**src/rtl/cci_mpf_csr_event_counters_pkg.sv**
```systemverilog
// cci_mpf_csrs_pkg: event counter indices, counter count and counter type
package cci_mpf_csrs_pkg;
  typedef enum logic [2:0] {
    VTP_4KB_HIT            = 3'd0,
    VTP_4KB_MISS           = 3'd1,
    VTP_2MB_HIT            = 3'd2,
    VTP_2MB_MISS           = 3'd3,
    VTP_PT_WALK_BUSY       = 3'd4,
    VTP_FAILED_TRANSLATION = 3'd5,
    VC_MAP_MAPPING_CHANGED = 3'd6
  } t_cci_mpf_csr_event_idx;
  localparam int CCI_MPF_CSR_N_EVENTS = 7;
  localparam int CCI_MPF_CSR_CTR_WIDTH = 48;
  typedef logic [CCI_MPF_CSR_CTR_WIDTH-1:0] t_cci_mpf_csr_event_ctr;
endpackage

```
**src/rtl/cci_mpf_csr_event_counters_if.sv**
```systemverilog
// cci_mpf_csr_event_counters_if: CSR manager read/clear port of the event counters
interface cci_mpf_csr_event_counters_if;
  logic        rd_req;
  logic [7:0]  rd_idx;
  logic        rd_rsp_valid;
  logic [63:0] rd_rsp_data;
  logic        clr_req;
  logic [7:0]  clr_idx;
  logic        clr_all;
  modport master (output rd_req, rd_idx, clr_req, clr_idx, clr_all, input rd_rsp_valid, rd_rsp_data);
  modport slave (input rd_req, rd_idx, clr_req, clr_idx, clr_all, output rd_rsp_valid, rd_rsp_data);
endinterface

```
**src/rtl/cci_mpf_csr_event_counters_ctr.sv**
```systemverilog
// cci_mpf_event_counter: one event counter with clear, saturate/wrap and sticky overflow
module cci_mpf_event_counter #(
  parameter int CTR_WIDTH = 48,
  parameter bit SATURATE = 1'b1
) (
  input  logic                 clk,
  input  logic                 reset_n,
  input  logic                 inc,
  input  logic                 clr,
  output logic [CTR_WIDTH-1:0] ctr,
  output logic                 ovf
);
  logic at_max;
  assign at_max = &ctr;
  // A clear keeps the increment landing in the same cycle so no event is lost
  always_ff @(posedge clk or negedge reset_n)
    if (!reset_n) begin
      ctr <= '0;
      ovf <= 1'b0;
    end else if (clr) begin
      ctr <= CTR_WIDTH'(inc);
      ovf <= 1'b0;
    end else if (inc) begin
      ctr <= (at_max && SATURATE) ? ctr : ctr + CTR_WIDTH'(1);
      ovf <= ovf | at_max;
    end
endmodule

```
**src/rtl/cci_mpf_csr_event_counters.sv**
```systemverilog
// cci_mpf_csr_event_counters: stages MPF event pulses into counters read/cleared by the CSR manager
module cci_mpf_csr_event_counters
  import cci_mpf_csrs_pkg::*;
#(
  parameter int N_EVENTS = CCI_MPF_CSR_N_EVENTS,
  parameter int CTR_WIDTH = CCI_MPF_CSR_CTR_WIDTH,
  parameter bit SATURATE = 1'b1
) (
  input  logic                  clk,
  input  logic                  reset_n,
  input  logic [N_EVENTS-1:0]   evt_in,
  cci_mpf_csr_event_counters_if.slave csr,
  output logic [N_EVENTS-1:0]   ovf
);
  logic [N_EVENTS-1:0]  evt_q;
  logic [CTR_WIDTH-1:0] ctr [N_EVENTS];
  logic [63:0]          rd_val;
  always_ff @(posedge clk or negedge reset_n)
    if (!reset_n) evt_q <= '0;
    else evt_q <= evt_in;
  for (genvar i = 0; i < N_EVENTS; i++) begin : g_ctr
    cci_mpf_event_counter #(.CTR_WIDTH(CTR_WIDTH), .SATURATE(SATURATE)) u_ctr (
      .clk     (clk),
      .reset_n (reset_n),
      .inc     (evt_q[i]),
      .clr     (csr.clr_req && (csr.clr_all || csr.clr_idx == 8'(i))),
      .ctr     (ctr[i]),
      .ovf     (ovf[i])
    );
  end
  // Out-of-range indices fall through to zero
  always_comb begin
    rd_val = '0;
    for (int j = 0; j < N_EVENTS; j++) rd_val = (csr.rd_idx == 8'(j)) ? 64'(ctr[j]) : rd_val;
  end
  always_ff @(posedge clk or negedge reset_n)
    if (!reset_n) begin
      csr.rd_rsp_valid <= 1'b0;
      csr.rd_rsp_data  <= '0;
    end else begin
      csr.rd_rsp_valid <= csr.rd_req;
      if (csr.rd_req) csr.rd_rsp_data <= rd_val;
    end
endmodule
```
**src/flat_wrapper.sv**
```systemverilog
// flat-port wrapper written by rule: the top's interface ports become plain ports
module cci_mpf_csr_event_counters_flat import cci_mpf_csrs_pkg::*;
#(
  parameter int N_EVENTS = CCI_MPF_CSR_N_EVENTS,
  parameter int CTR_WIDTH = CCI_MPF_CSR_CTR_WIDTH,
  parameter bit SATURATE = 1'b1
)
  (clk, reset_n, evt_in, ovf, csr_rd_req, csr_rd_idx, csr_clr_req, csr_clr_idx, csr_clr_all, csr_rd_rsp_valid, csr_rd_rsp_data);
  cci_mpf_csr_event_counters_if csr_i ();
  input  logic clk;
  input  logic reset_n;
  input  logic [N_EVENTS-1:0] evt_in;
  output logic [N_EVENTS-1:0] ovf;
  input wire logic [$bits(csr_i.rd_req)-1:0] csr_rd_req;
  input wire logic [$bits(csr_i.rd_idx)-1:0] csr_rd_idx;
  input wire logic [$bits(csr_i.clr_req)-1:0] csr_clr_req;
  input wire logic [$bits(csr_i.clr_idx)-1:0] csr_clr_idx;
  input wire logic [$bits(csr_i.clr_all)-1:0] csr_clr_all;
  output wire logic [$bits(csr_i.rd_rsp_valid)-1:0] csr_rd_rsp_valid;
  output wire logic [$bits(csr_i.rd_rsp_data)-1:0] csr_rd_rsp_data;
  assign csr_i.rd_req = csr_rd_req;
  assign csr_i.rd_idx = csr_rd_idx;
  assign csr_i.clr_req = csr_clr_req;
  assign csr_i.clr_idx = csr_clr_idx;
  assign csr_i.clr_all = csr_clr_all;
  assign csr_rd_rsp_valid = csr_i.rd_rsp_valid;
  assign csr_rd_rsp_data = csr_i.rd_rsp_data;
  cci_mpf_csr_event_counters #(.N_EVENTS(N_EVENTS), .CTR_WIDTH(CTR_WIDTH), .SATURATE(SATURATE)) u_core (.clk(clk), .reset_n(reset_n), .evt_in(evt_in), .csr(csr_i), .ovf(ovf));
endmodule
```
**config.mk**
```make
export PLATFORM = asap7
export DESIGN_NAME = cci_mpf_csr_event_counters_flat
export DESIGN_NICKNAME = d
export VERILOG_FILES = /design/src/rtl/cci_mpf_csr_event_counters_pkg.sv /design/src/rtl/cci_mpf_csr_event_counters_if.sv /design/src/rtl/cci_mpf_csr_event_counters_ctr.sv /design/src/rtl/cci_mpf_csr_event_counters.sv /design/src/flat_wrapper.sv
export SDC_FILE = /design/constraint.sdc
export NUM_CORES = 1
export LEC_CHECK = 0
export BUFFER_PORTS_ARGS = -buffer_cell BUFx2_ASAP7_75t_R
export CORE_ASPECT_RATIO = 0.5
export CORE_MARGIN = 1.5
export CORE_UTILIZATION = 50
export CORNER = TC
export DETAILED_ROUTE_END_ITERATION = 16
export GPL_TIMING_DRIVEN = 0
export PLACE_DENSITY_LB_ADDON = 0.12
export SLEW_MARGIN = 20
export SYNTH_ARGS = -nofsm -noshare
export SYNTH_HDL_FRONTEND = slang
export SYNTH_HIERARCHICAL = 1
export SYNTH_MINIMUM_KEEP_SIZE = 0
export SYNTH_SLANG_ARGS = --single-unit
export TNS_END_PERCENT = 100
```
**constraint.sdc**
```tcl
# times in ps, capacitances in fF
create_clock -name clk -period 655 [get_ports clk]
set_input_delay 32.75 -clock clk [delete_from_list [all_inputs] [get_ports clk]]
set_output_delay 32.75 -clock clk [all_outputs]
set_load 1 [all_outputs]
```
Word level (Yosys, flattened, before mapping)
Index checks and enable logic that the tools add are counted.
- word-level logic and storage cells: 129
- output and inout port bits: 72
- input port bits: 28
- bits in registers: 415
- add/sub/neg operators: 7
- bitwise logic cells: 7
- reduce and logical (&&, ||, !) cells: 37
- mux-type cells: 42
- eq/ne operators: 19
- operators by type and width (cell ; count):
    2-to-1 mux 48 bit ; 22
    2-to-1 mux 64 bit ; 6
    adder 48 x 1 -> 48 bit, second input constant ; 7
    AND reduction 48 bit ; 7
    == test 8 x 3 -> 1 bit, second input constant ; 6
    == test 8 x 2 -> 1 bit, second input constant ; 4
    == test 8 x 1 -> 1 bit, second input constant ; 2
    logical NOT 8 bit ; 2
    2-to-1 mux 1 bit ; 14
    != test 2 bit, second input constant ; 7
    AND reduction 2 bit ; 7
    nonzero test 2 bit ; 7
    logical AND 1 bit ; 7
    logical OR 1 bit ; 7
    OR 1 bit ; 7

Logic depth before layout (Yosys ltp)
- word-level depth: 8
- gate-level depth with buffers: 11
- gate-level depth less buffers: 9

By module
The synthesis kept the hierarchy.
- modules (own cells, without submodules) (module ; cells each ; times used ; seq. area each (µm²) ; area each (µm²)):
    cci_mpf_event_counter ; 357 ; 7 ; 18.575 ; 45.752
    cci_mpf_csr_event_counters ; 572 ; 1 ; 21.228 ; 75.072

Least setup slack after synthesis
No wires, ideal clock.
- path type: register to register
- from: register u_core.g_ctr[0].u_ctr.ctr[0]
- to: register u_core.g_ctr[0].u_ctr.ctr[1]
- path slack: 296.3 ps
- data required time: 635.4 ps
- arrival: 339.1 ps
- buffers on the path: 3
- cell stages (with the launch flop): 10
- setup time: 19.6 ps
- period minus slack after synthesis: 358.7 ps
- cell sequence: DFFASRHQNx1 OR5x1 BUFx3 OR4x1 OR2x2 BUFx2 OA21x2 BUFx3 OA211x2 NOR2x1
- cells in the longest elaborated chain, start to end: 4
- elaborated cells between the ends (all ways): 7
- classes of those cells: add/sub (1); eq/ne (1); mux (3); reduce/logical (2)
- RTL lines (element ; line ; RTL):
    start: declaration ; cci_mpf_csr_event_counters_ctr.sv:10 ; output logic [CTR_WIDTH-1:0] ctr,
    start signal: assignment ; cci_mpf_csr_event_counters_ctr.sv:21 ; ctr <= CTR_WIDTH'(inc);
    start signal: assignment ; cci_mpf_csr_event_counters_ctr.sv:24 ; ctr <= (at_max && SATURATE) ? ctr : ctr + CTR_WIDTH'(1);
    adder 48 x 1 -> 48 bit ; cci_mpf_csr_event_counters_ctr.sv:24 ;
    2-to-1 mux 48 bit ; cci_mpf_csr_event_counters_ctr.sv:24 ;
    2-to-1 mux 48 bit ; cci_mpf_csr_event_counters_ctr.sv:23 ; end else if (inc) begin
    2-to-1 mux 48 bit ; cci_mpf_csr_event_counters_ctr.sv:20 ; end else if (clr) begin
Several ways; a longest one is shown, not always the timed one. The select of a mux whose other input is x is not followed.
A chain may end at the register's enable or synchronous reset.

Worst setup path in the final report
- from: register u_core.g_ctr[0].u_ctr.ctr[0]
- to: register u_core.g_ctr[0].u_ctr.ctr[42]
The elaborated chain is that of the path after synthesis.

==> metrics.txt <==
status completed; startpoint types register; first-pass GRT wire length 17300 um; largest net degree at the start of global routing 75; DR WL/cell between 3 and 4 um; Final Setup Violations 0; DR WL M4 ~1700 um; YS warnings 40; PortBufs 82; Die Area between 900 and 1000 um2; core area 783 um2; worst-path cell chain OR5x1, BUFx3, OR2x2, BUFx2, OR3x1, BUFx2, OR3x1, OAI21x1, OA21x2; area of the multi-input gates 204 um2; number of setup buffers added after CTS 0; ranking of synthesized cells by area DFFASRHQNx1 38%, OAI21x1 6.8%, OR4x1 6.7%; CTS tree done; Highest Clock Rate approximately 2500 MHz; Final Hold Viols 0; worst setup path class register to register; CTS Buf Count 22; R2R Setup Slk 254 ps; Clock Sinks ~400; total gr overflow 0; FF-to-FF Start u_core/g_ctr[0].u_ctr/ctr[0]; Final GP Congestion 0.665; Die W 42.8 um; Seq/Total Area, Yosys 0.383; crit-path max cell delay 85 ps; Cell Pwr Density 3670 nW/um2; share of the synthesized area in the top cell type 0.383; async set-reset flop share out of synthesis 1.00; Filler Cells Inserted 4381; Clock Pin Slew Worst Setup and Hold Paths 20 ps; H-tree depth 1; Final Util 0.561; final wirelength 12100 um; CTS root buffer BUFx8; cell area after synthesis 395 um2; Period minus WS final roughly 400 ps; DRC 0; RR Endpoint u_core/g_ctr[0].u_ctr/ctr[42]; Longest Clk Path Bufs 3; WP data arrival around 480 ps; Tot GR Track Use 0.141; DR vias/cell 8.93; drt first pass iters 7; Final ANT Viol Nets 0; site row count 73; Initial Utilization 0.505; Final Max Tran Viols 0; Top Ports 100; n_diodes 0; fraction of layout instances using a drive strength above 1 0.261; Mean Syn Cell Area 0.129 um2; leakage power between 300 and 400 nW; slew margin rel. 0.409; Min Hold Slack 4.23 ps; Layout Nets 3660; cell taking the most area after synthesis DFFASRHQNx1; slowest stage cell, crit path DFFASRHQNx1; Final Cycle Share 0.612; Area Overhead vs Synth 11.1%; hpwl dp 9320 um; Routed M3 length 5910 um; register area 151 um2; HP Class input pin to async pin; Distinct cells, synth 36; Yosys reg bits 399; vias in the first global route 28400; Max IR drop VDD 3.05 mV; Slew @ Worst Pin 189 ps; M2 Routed Length ~4000 um; reg2reg path depth 9; WP data required 737 ps; Max-cap violations 0; RSZ-0062 raised after global routing false; Worst Setup End Kind register; DR iter-0 viols 1267; prevailing post-synth register cell DFFASRHQNx1; clock skew between 10 and 15 ps; Syn Inst Count 3071; Max FO, Critical Path 10; vias ~34000; later-pin clock latency in the skew report 103 ps; Die H 22.9 um; Hold Buf Count CTS 43
-- worst max path at each step --
stage / slack (ps) / endpoint / from / depth (start not counted)
CTS: 261 / u_core/g_ctr[6].u_ctr/ctr[42] / u_core/g_ctr[6].u_ctr/ctr[0] / 9
floorplan: 296 / u_core/g_ctr[0].u_ctr/ctr[1] / u_core/g_ctr[0].u_ctr/ctr[0] / 9
finish: 254 / u_core/g_ctr[0].u_ctr/ctr[42] / u_core/g_ctr[0].u_ctr/ctr[0] / 9
detailed placement: 263 / u_core/g_ctr[2].u_ctr/ctr[2] / csr_clr_idx[3] / 11
global placement: -201 / u_core/g_ctr[0].u_ctr/ctr[34] / reset_n / 1
global route: 246 / u_core/g_ctr[0].u_ctr/ctr[42] / u_core/g_ctr[0].u_ctr/ctr[0] / 9
-- area by class of cell --
cell class / count / area share
clock inverters: 5 / 0.00183
plain buffers: 267 / 0.0486
multi-input cells: 1974 / 0.464
flip-flops and latches: 399 / 0.344
clock buffers: 33 / 0.0190
well taps: 183 / 0.0122
inverters: 422 / 0.0421
repair buffers: 131 / 0.0264
tie cells: 415 / 0.0413
-- flip-flops by register name, indices dropped and copies added (netlist names) --
| register | cells |
|---|---|
| u_core/evt_q | 7 |
| u_core/csr.rd_rsp_valid | 1 |
| u_core/csr.rd_rsp_data | 48 |
| u_core/g_ctr.u_ctr/ctr | 336 |
| u_core/g_ctr.u_ctr/ovf | 7 |
-- worst max-delay path, delay by kind of cell (launching register included) --
kind	cells	cell delay, ps
and+or+nand+nor	4	156
DFF	1	85
AOI/OAI and AO/OA	2	39
buffers and inverters	3	95
-- where the power goes --
part / total [mW] / internal (mW) / leakage [nW] / switching, mW
combinational: 0.386 / 0.166 / 256 / 0.219
clock: 0.542 / 0.271 / 13.6 / 0.271
sequential: 0.686 / 0.571 / 60.0 / 0.115
-- Yosys cell counts, drive strengths merged, types with 14 or more instances --
| library cell | instances |
|---|---|
| OAI21 | 231 |
| AO21 | 302 |
| OA22 | 48 |
| BUF | 267 |
| OA211 | 14 |
| NAND2 | 70 |
| INV | 422 |
| AO33 | 87 |
| OR5 | 50 |
| AND2 | 56 |
| OR2 | 128 |
| AOI21 | 42 |
| AND3 | 27 |
| OR4 | 267 |
| AO32 | 60 |
| NOR2 | 144 |
| DFFASRHQN | 399 |
| AND4 | 44 |
| AO221 | 48 |
| OA21 | 160 |
| OR3 | 171 |
-- layout by cell type (no fill, tap or decap), types with 9 or more instances in the layout --
master	instances
OR2x2	128
AO22x1	9
OR4x1	259
AND4x1	42
OAI21x1	231
AND3x1	27
BUFx2	334
AO33x2	87
BUFx16f	19
AO21x1	302
OA22x2	48
AND2x2	55
NOR2x1	144
AO32x1	60
OA211x2	14
BUFx8	9
INVx1	420
OR3x1	171
OA21x2	160
BUFx6f	17
OR5x1	50
TIEHIx1	399
AOI21x1	42
NAND2x1	70
AO221x1	41
TIELOx1	16
BUFx3	42
DFFASRHQNx1	399
-- metrics by stage --
stage                     power (mW)  cells  TNS [ps]  cell area, um2  worst slack (ps)
final                           1.61   3829         0             439               254
after floorplan                0.964   3477         0             413               296
after global placement          1.06   3742    -52629             424              -201
after CTS                       1.61   3828         0             439               261
after global routing            1.66   3829         0             439               246
after detailed placement        1.07   3747         0             427               263
-- per-layer routing --
layer,up-vias,global-route usage,share of wire
M4,301,0.0443,0.14
M2,19000,0.328,0.33
M7,-,0,0
M5,56,0.0177,0.022
M1,11800,-,-
M6,0,0.0160,0.015
M3,3100,0.289,0.49
-- logic make-up after synthesis --
family | after synthesis | share of synthesized area
AND/OR/NAND/NOR | 966 | 0.232
buffers and inverters | 689 | 0.101
AO/OA/AOI/OAI | 1008 | 0.284
flip-flops | 399 | 0.383
other | 9 | 0.000996
Note: power is estimated with default switching activity, not from simulation.
